==> config.mk <==
export PLATFORM = ihp-sg13g2
export DESIGN_NAME = quiz_scorekeeper
export DESIGN_NICKNAME = d
export VERILOG_FILES = /design/src/rtl/quiz_scorekeeper_pkg.sv /design/src/rtl/quiz_scorekeeper_arbiter.sv /design/src/rtl/quiz_scorekeeper.sv
export SDC_FILE = /design/constraint.sdc
export NUM_CORES = 1
export LEC_CHECK = 0
export ABC_AREA = 1
export BUFFER_PORTS_ARGS = -buffer_cell sg13g2_buf_2
export CORE_ASPECT_RATIO = 1.25
export CORE_UTILIZATION = 40
export CTS_CLUSTER_DIAMETER = 100
export CTS_CLUSTER_SIZE = 5
export DETAILED_ROUTE_END_ITERATION = 7
export PLACE_DENSITY = 0.59
export SLEW_MARGIN = 10
export SYNTH_ARGS = -nofsm -noshare
export SYNTH_HDL_FRONTEND = slang
export SYNTH_HIERARCHICAL = 1
export SYNTH_SLANG_ARGS = --single-unit
==> constraint.sdc <==
create_clock -name clk -period 4.28 [get_ports clk]
set_input_delay 0.428 -clock clk [delete_from_list [all_inputs] [get_ports clk]]
set_output_delay 0.428 -clock clk [all_outputs]
set_load 0.02 [all_outputs]
==> src/rtl/quiz_scorekeeper_pkg.sv <==
// quiz_scorekeeper_pkg: shared state encoding, sizes and defaults for the
// quiz scorekeeper and its buzzer arbiter.
package quiz_scorekeeper_pkg;

  localparam int PLAYER_N          = 4;
  localparam int MARK_W            = 4;
  localparam int DEF_MAX_MARK      = 10;
  localparam int DEF_ANSWER_CYCLES = 500000000;

  typedef enum logic [1:0] {
    IDLE      = 2'd0,
    ARMED     = 2'd1,
    LOCKED    = 2'd2,
    GAME_OVER = 2'd3
  } qs_state_t;

  typedef logic [PLAYER_N-1:0] player_vec_t;

  // Increment a mark, pinning it at the winning score.
  function automatic logic [MARK_W-1:0] mark_inc_sat(input logic [MARK_W-1:0] m,
                                                     input logic [MARK_W-1:0] max_m);
    return (m >= max_m) ? max_m : MARK_W'(m + 1'b1);
  endfunction

endpackage

==> src/rtl/quiz_scorekeeper_arbiter.sv <==
// buzz_priority_arbiter: combinational lowest-index one-hot picker.
// A lane is granted when it requests and no lower lane requests, so ties
// always favour player one.
module buzz_priority_arbiter #(
  parameter int N = 4
) (
  input  logic [N-1:0] req,
  output logic [N-1:0] grant
);

  // blocked[i] is high when any lane below i is requesting
  logic [N:0] blocked;

  assign blocked[0] = 1'b0;

  for (genvar i = 0; i < N; i++) begin : g_lane
    assign grant[i]     = req[i] & ~blocked[i];
    assign blocked[i+1] = blocked[i] | req[i];
  end

endmodule

==> src/rtl/quiz_scorekeeper.sv <==
// quiz_scorekeeper: buzzer arbitration, question/answer FSM and per-player
// marks feeding the seven-segment display stage.
// Optional build macro FALSE_START_PENALTY_EN: buzzing while IDLE locks that
// player out of the next question.
module quiz_scorekeeper
  import quiz_scorekeeper_pkg::*;
#(
  parameter int MAX_MARK      = DEF_MAX_MARK,
  parameter int ANSWER_CYCLES = DEF_ANSWER_CYCLES,
  parameter int CNT_W         = 32
) (
  input  logic       clk,
  input  logic       rst,
  input  logic [3:0] buzz,
  input  logic       start,
  input  logic       judge_ok,
  input  logic       judge_ng,
  input  logic       new_game,
  output logic [3:0] answer,
  output logic [3:0] mark_one,
  output logic [3:0] mark_two,
  output logic [3:0] mark_three,
  output logic [3:0] mark_four,
  output logic       armed,
  output logic [3:0] winner
);

  localparam logic [MARK_W-1:0] MAX_M   = MARK_W'(MAX_MARK);
  localparam logic [CNT_W-1:0]  T_LAST  = CNT_W'(ANSWER_CYCLES - 1);

  qs_state_t                            state, state_n;
  logic [PLAYER_N-1:0][MARK_W-1:0]      marks, marks_n;
  player_vec_t                          excluded, excluded_n;
  player_vec_t                          answer_n, winner_n;
  player_vec_t                          eligible, grant;
  logic [CNT_W-1:0]                     timer, timer_n;
  logic                                 start_q, ok_q, ng_q;
  logic                                 start_e, ok_e, ng_e;
  logic                                 timeout, win_hit;
`ifdef FALSE_START_PENALTY_EN
  player_vec_t                          fs_flags, fs_flags_n, fs_load;
`endif

  // Input edge history for the host strobes
  always_ff @(posedge clk or posedge rst) begin
    if (rst) begin
      start_q <= 1'b0;
      ok_q    <= 1'b0;
      ng_q    <= 1'b0;
    end else begin
      start_q <= start;
      ok_q    <= judge_ok;
      ng_q    <= judge_ng;
    end
  end

  assign start_e = start    & ~start_q;
  assign ok_e    = judge_ok & ~ok_q;
  assign ng_e    = judge_ng & ~ng_q;
  assign timeout = (timer == T_LAST);

  assign eligible = buzz & ~excluded;

  buzz_priority_arbiter #(.N(PLAYER_N)) u_arb (
    .req   (eligible),
    .grant (grant)
  );

  // State and datapath registers; reset aborts any open answer untouched
  always_ff @(posedge clk or posedge rst) begin
    if (rst) begin
      state    <= IDLE;
      answer   <= '0;
      winner   <= '0;
      excluded <= '0;
      marks    <= '0;
      timer    <= '0;
    end else begin
      state    <= state_n;
      answer   <= answer_n;
      winner   <= winner_n;
      excluded <= excluded_n;
      marks    <= marks_n;
      timer    <= timer_n;
    end
  end

`ifdef FALSE_START_PENALTY_EN
  // False-start flags collected while the question is not yet open
  always_ff @(posedge clk or posedge rst) begin
    if (rst) fs_flags <= '0;
    else     fs_flags <= fs_flags_n;
  end

  // A buzz in the same cycle as start still counts as a false start
  assign fs_load = fs_flags | buzz;
`endif

  // Next-state and datapath update; new_game overrides every state
  always_comb begin
    state_n    = state;
    answer_n   = answer;
    winner_n   = winner;
    excluded_n = excluded;
    marks_n    = marks;
    timer_n    = timer;
    win_hit    = 1'b0;
`ifdef FALSE_START_PENALTY_EN
    fs_flags_n = fs_flags;
`endif
    if (new_game) begin
      state_n    = IDLE;
      answer_n   = '0;
      winner_n   = '0;
      excluded_n = '0;
      marks_n    = '0;
      timer_n    = '0;
`ifdef FALSE_START_PENALTY_EN
      fs_flags_n = '0;
`endif
    end else begin
      case (state)
        IDLE: begin
`ifdef FALSE_START_PENALTY_EN
          fs_flags_n = fs_load;
          if (start_e) begin
            fs_flags_n = '0;
            // With everyone flagged there is nobody left to answer
            if (!(&fs_load)) begin
              state_n    = ARMED;
              answer_n   = '0;
              excluded_n = fs_load;
            end
          end
`else
          if (start_e) begin
            state_n    = ARMED;
            answer_n   = '0;
            excluded_n = '0;
          end
`endif
        end
        ARMED: begin
          if (|grant) begin
            answer_n = grant;
            timer_n  = '0;
            state_n  = LOCKED;
          end
        end
        LOCKED: begin
          timer_n = timer + 1'b1;
          if (ok_e && !ng_e) begin
            for (int i = 0; i < PLAYER_N; i++) begin
              if (answer[i]) begin
                marks_n[i] = mark_inc_sat(marks[i], MAX_M);
                if (marks_n[i] == MAX_M) win_hit = 1'b1;
              end
            end
            if (win_hit) begin
              winner_n = answer;
              state_n  = GAME_OVER;
            end else begin
              state_n  = IDLE;
            end
          end else if ((ng_e && !ok_e) || timeout) begin
            // Wrong or silent: lock this player out and reopen to the rest.
            // Once everyone has failed, keep the last answerer on display.
            excluded_n = excluded | answer;
            if (&excluded_n) begin
              state_n = IDLE;
            end else begin
              answer_n = '0;
              state_n  = ARMED;
            end
          end
        end
        GAME_OVER: ;
        default: state_n = IDLE;
      endcase
    end
  end

  assign armed      = (state == ARMED);
  assign mark_one   = marks[0];
  assign mark_two   = marks[1];
  assign mark_three = marks[2];
  assign mark_four  = marks[3];

endmodule
# Yosys cells after proc, flatten, opt, wreduce, memory -nomap -nowiden
# Cells that the tools add are included.
[totals]
reg_bits = 65
inputBits = 10
wordCells = 126
[classes]
addsub = 5
order_cmp = 4
n_eq_ne = 13
mux = 48
bitwise = 17
n_reduce_logical = 27
[op_table]
columns = ["cell", "count"]
rows = [
  ["$mux 4", 21],
  ["$mux 32", 2],
  ["$pmux 32 s2", 1],
  ["$mux 16", 3],
  ["$add 32x1->32 const B", 1],
  ["$eq 32x29->1 const B", 1],
  ["$add 4x1->4 const B", 4],
  ["$eq 4x4->1 const B", 4],
  ["$ge 4x4->1 const B", 4],
  ["$reduce_and 3->1", 5],
  ["$reduce_bool 2->1", 7],
  ["$mux 1", 12],
  ["$mux 2", 6],
  ["$ne 3x3->1 const B", 4],
  ["$pmux 4 s3", 1],
  ["$reduce_and 4->1", 3],
  ["$pmux 4 s2", 1],
  ["$and 1x1->1", 6],
  ["$not 1->1", 6],
  ["$pmux 2 s3", 1],
  ["$reduce_and 6->1", 1],
  ["$reduce_bool 3->1", 2],
  ["$and 4x4->4", 1],
  ["$ne 4x4->1 const B", 1],
  ["other kinds (13)", 16],
]

# Depth between registers and ports, before layout
# Gate-level depths: netlist of the first run.
[logic_depth]
ltp_word = 18
ltp_mapped = 14

# Hierarchy
# The synthesis of the first run kept the hierarchy.
[modules_own_cells]
columns = ["module", "instances", "cells_per_inst", "area_each_um2", "seq_area_each_um2"]
rows = [
  ["quiz_scorekeeper", 1, 432, 6110.7, 3184.3],
  ["buzz_priority_arbiter", 1, 9, 83.5, 0.0],
]

# Worst setup path after synthesis of the first run
# No wires, ideal clock.
[synth_timing]
path_type = "register to register"
start = "register timer[0]"
end = "register timer[31]"
setup_ns = 0.120
t_arrival_ns = 1.922
slack_ns = 2.238
stages_incl_launch_ff = 15
path_buffers = 0
cell_sequence = "dfrbpq_1 -> nand2_2 -> nor3_2 -> nand4_1 -> nor3_2 -> nand4_1 -> nor3_2 -> nand4_1 -> nor3_2 -> nand4_1 -> nor3_2 -> nand3_1 -> nor2_1 -> nor2_1 -> nor2_1"
[synth_via]
elab_chain_cells = 3
[synth_lines]
columns = ["item", "line", "rtl"]
rows = [
  ["start: declaration", "quiz_scorekeeper.sv:36", "logic [CNT_W-1:0] timer, timer_n;"],
  ["start signal: assignment", "quiz_scorekeeper.sv:84", "timer <= timer_n;"],
  ["$add 32x1->32", "quiz_scorekeeper.sv:151", "timer_n = timer + 1'b1;"],
  ["$pmux 32 s2", "quiz_scorekeeper.sv:122", "case (state)"],
  ["$mux 32", "quiz_scorekeeper.sv:111", "if (new_game) begin"],
]
# Every way passes these cells.
# A chain may end at the register's enable or synchronous reset.

# Worst setup path after layout of the first run
# Same ends and word-level chain as after synthesis.

==> results of run 1 <==
-- metrics by stage --
stage	power [uW]	cell area [um^2]
final	1497	7063
after global routing	1562	7063
after global placement	1026	6590
after CTS	1510	7063
after detailed placement	1026	6590
after floorplan	969.6	6194
-- synth_stat cells --
master / number
a21o_1: 6
a21oi_1: 24
a221oi_1: 2
a22oi_1: 4
buf_1: 7
dfrbpq_1: 65
inv_1: 86
inv_2: 2
inv_4: 1
mux2_1: 1
nand2_1: 76
nand2_2: 3
nand2b_1: 7
nand3_1: 36
nand3b_1: 1
nand4_1: 9
nor2_1: 32
nor2_2: 2
nor2b_1: 7
nor3_1: 3
nor3_2: 5
nor4_1: 4
o21ai_1: 58
-- worst paths after layout --
path,start,end,slack (ns)
setup reg to reg,timer[0],timer[31],1.85
hold reg to reg,winner[2],winner[2],0.29
hold / removal,judge_ok,ok_q,0.18
setup / recovery,timer[0],timer[31],1.85
min in group asynchronous,rst,timer[1],0.37
max in group asynchronous,rst,start_q,3.16
-- area by class of cell --
| class | instances | area, um^2 |
|---|---|---|
| Sequential cell | 65 | 3184 |
| Clock buffer | 17 | 391.9 |
| Clock inverter | 15 | 81.65 |
| Inverter | 89 | 493.5 |
| Fill cell | 927 | 8025 |
| Multi-Input combinational cell | 280 | 2466 |
| Timing Repair Buffer | 53 | 446.3 |
-- kinds of logic after synthesis --
group | count (synthesis)
compound gates | 94
flops | 65
mux | 1
buf+inv | 96
simple gates | 185
-- registers in the layout, indices dropped and copies added, names as in the netlist --
name and flops:
mark_three 4, mark_two 4, start_q 1, winner 4
timer 32, ng_q 1, mark_one 4, answer 4
mark_four 4, ok_q 1, state 2, excluded 4
-- metal layers --
layer	global-route usage (%)	share of wire (%)	vias up
Metal5	0	0	-
Metal4	0	1.4	0
Metal3	8.882	40	39
Metal2	16.72	59	1401
Metal1	-	-	1631
-- worst register-to-register path, delay by kind of cell, from the launching register on --
kind | cells | stage delay, ns
and+or+nand+nor | 14 | 2.11
DFF | 1 | 0.22
-- power groups by stage --
stage / sequential [uW] / clock, uW / combinational (uW)
global placement: 870 / 0 / 156
finish: 863 / 481 / 154
floorplan: 872 / 0 / 97.6
detailed placement: 871 / 0 / 155
CTS: 863 / 492 / 156
global route: 864 / 526 / 172
-- cell usage in the layout (no fill, tap or decap) --
| master | count |
|---|---|
| a21o_1 | 6 |
| a21oi_1 | 24 |
| a221oi_1 | 2 |
| a22oi_1 | 4 |
| buf_1 | 19 |
| buf_2 | 34 |
| buf_4 | 1 |
| buf_8 | 16 |
| dfrbpq_1 | 65 |
| inv_1 | 101 |
| inv_2 | 2 |
| inv_4 | 1 |
| mux2_1 | 1 |
| nand2_1 | 76 |
| nand2_2 | 3 |
| nand2b_1 | 7 |
| nand3_1 | 36 |
| nand3b_1 | 1 |
| nand4_1 | 9 |
| nor2_1 | 32 |
| nor2_2 | 2 |
| nor2b_1 | 7 |
| nor3_1 | 3 |
| nor3_2 | 5 |
| nor4_1 | 4 |
| o21ai_1 | 58 |
==> reports/qor.yml, run 1 <==
clock_network:
  cts_htree_levels: 4
  clk_pin_slew_ns: 0.03
  cts_sinks: 65
  cts_root_buffer: "buf_4"
  clock_path_buffers: 2
  cts_tree: "done"
  clkLatencyLatePin_ns: 0.34
  cts_buffers: 17
  postCtsHoldBufs: 0
  cts_setup_buffers: 0
  cts_resized: 0
timing:
  finalHoldViolCount: 0
  tightest_slew_ns: 0.3782
  min_period_ns: 2.428
  drv_fanout: 1
  holdWs_ns: 0.1803
  fin_tns_setup_ns: 0
  rsz0062_at_grt: "no"
  setup_viol_count_final: 0
  fin_crit_sh_pct: 56.74
  fmax_mhz: 411.8
  drv_slew: 0
  relSlewSlack_pct: 84.92
  fin_worst_skew_ns: 0.01121
  finalWorstSetupSlack_ns: 1.852
worst_setup_path:
  cpMostUsedCell: "nor3_2"
  cp.arrival_ns: 2.65
  crit_cells: 14
  critPathMaxStageDelay_ns: 0.26
  critPathTopFamily: "simple AND/OR/NAND/NOR gates"
  end_kind: "register"
  start_kind: "register"
  reg2reg_depth: 14
  critPathBufInv: 0
  cp_cell_sequence: "nand2_2, nor3_2, nand4_1, nor3_2, nand4_1, nor3_2, nand4_1, nor3_2, nand4_1, nor3_2, nand3_1, nor2_1, nor2_1, nor2_1"
  worst-path-max-fanout: 4
  crit_path_top_delay_cell: "nand4_1"
  crit_type: "reg2reg"
  crit_required_ns: 4.50
synth:
  synthMuxAreaShare_pct: 0.2929
  synth_compound_area_share_pct: 14.41
  post_synth_xor_area_fraction_pct: 0
  synth_area_leader_cell: "dfrbpq_1"
  syn_area_per_cell_um2: 14.05
  synth_top_area_share_pct: 51.41
  synth_comb_area_leader: "simple AND/OR/NAND/NOR gates"
  synth_simple_gate_area_share_pct: 25.10
  seq_area_frac_synth_pct: 51.41
  synthDistinctLibCells: 23
  synth_seq_cells: 65
  synth.area.top_cells: "dfrbpq_1 (51%), nand2_1 (8.9%), o21ai_1 (8.5%)"
  netlist_area_um2: 6194
  synthesis.nets: 451
  ys.warnings.count: 4
  synth_cells: 441
route:
  drt-initial-drc-count: 159
  vias_per_cell: 5.917
  ant_nets: 0
  drt-wirelength-per-cell_um: 21.34
  wirelength_mm: 11.08
  via_count: 3071
  wl_metal4_um: 156
  drc_errors: 0
  dr_wl_metal3_mm: 4.415
  wl_metal2_mm: 6.503
  dr.pass1.iters: 4
global_routing:
  grt_pass1_vias: 2959
  track_usage_pct: 6.168
  grt_pass1_wl_mm: 17.93
  grt_overflow: 0
  grt_max_degree: 17
  grt_antenna_before_repair: 0
floorplan:
  fp.dieW_um: 146.3
  core_um2: 15090
  die_h_um: 174.1
  tap_cells: 0
  io-pin-count: 35
  rows: 36
  initial_core_util_pct: 41.05
  dieArea_um2: 25480
cells_and_area:
  n_antenna_cell: 0
  fin_nets: 516
  drive_gt1_share_pct: 12.33
  fin_cells: 519
  syn_to_final_growth_pct: 14.03
  finish.utilization_pct: 46.81
place:
  dp_hpwl_mm: 8.339
  gp_congestion: 0.4370
  portBuffers: 34
  pre_cts_ws_ns: 1.866
  dp_cells: 487
power_and_ir_drop:
  clkPwrFrac_pct: 32.1
  vdd_drop_max_uv: 2022
  power_density_nw_per_um2: 212.0
  p_switching_uw: 311.9
  pwr-share-seq_pct: 57.6
  p_comb_share_pct: 10.3
  p_sw_share_pct: 20.83
  p_leak_uw: 0.5269
  intPower_uw: 1185
status:
  outcome: "finished, violations left"
  violations: "fanout limit"
min_path:
  hp-class: "in2reg"
  hold_depth: 1
flow_run:
  cap_violations: 0
No activity file was read; power rests on OpenSTA's default activity.
==> run 2, diff against run 1 <==
- PLACE_DENSITY: 0.59 -> 0.61
- clock period: 4.28 -> 2.2 ns (I/O delays scaled with it)
==> run 2 against run 1 <==
  * Sequential cell count is the same
  * Global-route usage grew 0.11 points
  * Power grew 94%
  * Worst setup slack lost 1.6 ns
  * Register-to-register slack worse by 1.6 ns
  * Via count fell by 1.5%
  * Sequential share of layout area decreased by 0.80 points
  * Sequential power rose by 95%
  * Die area unchanged
  * Critical path type unchanged
  * Combinational power up 99%
  * Highest routed layer is now Metal5
  * Critical path depth stayed put
  * The run still ends with fanout limit unresolved
==> reports/qor.yml, run 2 (synthesis gave the netlist of run 1 again) <==
place:
  portBuffers: 34
  dp_hpwl_mm: 8.443
  dp_cells: 492
  gp_congestion: 0.4403
  pre_cts_ws_ns: 0.1578
global_routing:
  track_usage_pct: 6.281
  grtUsagemetal3_pct: 9.060
  grt.busiest_layer: "Metal2"
  grt_overflow: 0
  grt_max_degree: 17
  grt_pass1_wl_mm: 18.46
  grt_pass1_vias: 3032
  gr-usage-metal4_pct: 0
  metal2_usage_pct: 17.01
  grt_antenna_before_repair: 0
floorplan:
  core_um2: 15090
  fp.dieW_um: 146.3
  initial_core_util_pct: 41.05
  rows: 36
  io-pin-count: 35
  dieArea_um2: 25480
  tap_cells: 0
  die_h_um: 174.1
timing:
  finalHoldViolCount: 0
  tightest_slew_ns: 0.3368
  fin_worst_skew_ns: 0.007601
  setup_viol_count_final: 0
  finalWorstSetupSlack_ns: 0.2031
  relSlewSlack_pct: 86.57
  fmax_mhz: 500.8
  min_period_ns: 1.997
  drv_fanout: 1
  holdWs_ns: 0.06533
  fin_tns_setup_ns: 0
  drv_slew: 0
  rsz0062_at_grt: "yes"
  fin_crit_sh_pct: 90.77
route:
  wl_metal2_mm: 6.389
  wl_metal4_um: 262
  ant_nets: 0
  drc_errors: 0
  vias_per_cell: 5.675
  dr_wl_metal3_mm: 4.488
  wirelength_mm: 11.14
  drt-wirelength-per-cell_um: 20.90
  drt-initial-drc-count: 178
  via_count: 3025
  dr.pass1.iters: 4
clock_network:
  clk_pin_slew_ns: 0.03
  cts_buffers: 17
  cts_tree: "done"
  clock_path_buffers: 2
  cts_root_buffer: "buf_4"
  cts_htree_levels: 4
  clkLatencyLatePin_ns: 0.33
  cts_sinks: 65
worst_setup_path:
  crit_type: "reg2reg"
  worst-path-max-fanout: 4
  crit_required_ns: 2.41
  end_kind: "register"
  start_kind: "register"
  cp.arrival_ns: 2.21
cells_and_area:
  syn_to_final_growth_pct: 16.17
  fin_nets: 530
  final_common_cell: "inv_1"
  drive_gt1_share_pct: 12.38
  largest_reg_flops: 32
  layout_common_cells: "inv_1 (101), nand2_1 (76), dfrbpq_1 (64), o21ai_1 (58), nand3_1 (36)"
  fin_cells: 533
  n_antenna_cell: 0
  nFillCells: 907
  top_register: "timer"
status:
  violations: "fanout limit"
  outcome: "finished, violations left"
flow_run:
  cap_violations: 0
min_path:
  hp-class: "in2reg"
power_and_ir_drop:
  power_density_nw_per_um2: 404.0
  power_uw: 2907
  p_leak_uw: 0.5254
  vdd_drop_max_uv: 8776
## run 2: cell count changes in the layout (fill, tap and decap cells not counted), sizes merged
cell / delta
buf: +11
dlygate4sd3: +3
## run 2: cell type report
cell class	instances	area, um^2	share of cell area (%)
inverter	89	493.5	6.858
timing repair buffer	67	577.0	8.018
clock buffer	17	391.9	5.446
clock inverter	15	81.65	1.135
sequential	65	3186	44.28
multi-input combinational	280	2466	34.27
## run 2: what timing repair did
action                                  4_1_cts  5_1_grt
endpoints found under the hold margin         3        0
resized for setup                             0        2
hold buffers                                  3        0
endpoints found under the setup margin        0        5
setup buffers                                 0        6
## run 2: critical path: stages (launching register included)
cell and delay (ns):
dfrbpq_2 0.20, nand2_2 0.09, nor3_2 0.09, nand4_1 0.16
nor3_2 0.13, nand4_1 0.16, nor3_2 0.11, nand4_1 0.16
nor3_2 0.14, nand4_1 0.17, nor3_2 0.14, nand3_1 0.15
nor2_1 0.08, nor2_1 0.05, nor2_1 0.04
## run 2: where the power goes
group	total (uW)	switching (uW)	internal, uW
registers	1680	22.8	1660
logic	306	220	86.3
clock network	922	354	568
total	2910	596	2310
## run 2: final timing paths
kind,start,end,slack [ns],cells after the start
max in group asynchronous,rst,mark_three[0],1.41,4
worst min register to register,winner[0],winner[0],0.29,2
min in group asynchronous,rst,timer[10],0.25,2
worst max-delay path,timer[0],timer[31],0.20,14
worst min-delay path,new_game,mark_four[2],0.07,2
worst max register to register,timer[0],timer[31],0.20,14
## run 2: metal layers
metal   vias up  share of wire (%)
Metal1     1649                  -
Metal2     1322                 57
Metal3       52                 40
Metal4        2                2.4
Metal5        -             0.0090
## run 2: per-stage QoR
step           utilization, %  area (um^2)
5_1_grt                 47.69         7196
2_1_floorplan               -         6194
3_5_place_dp            43.92         6626
6_report                47.69         7196
3_3_place_gp            43.92         6626
4_1_cts                 47.38         7149
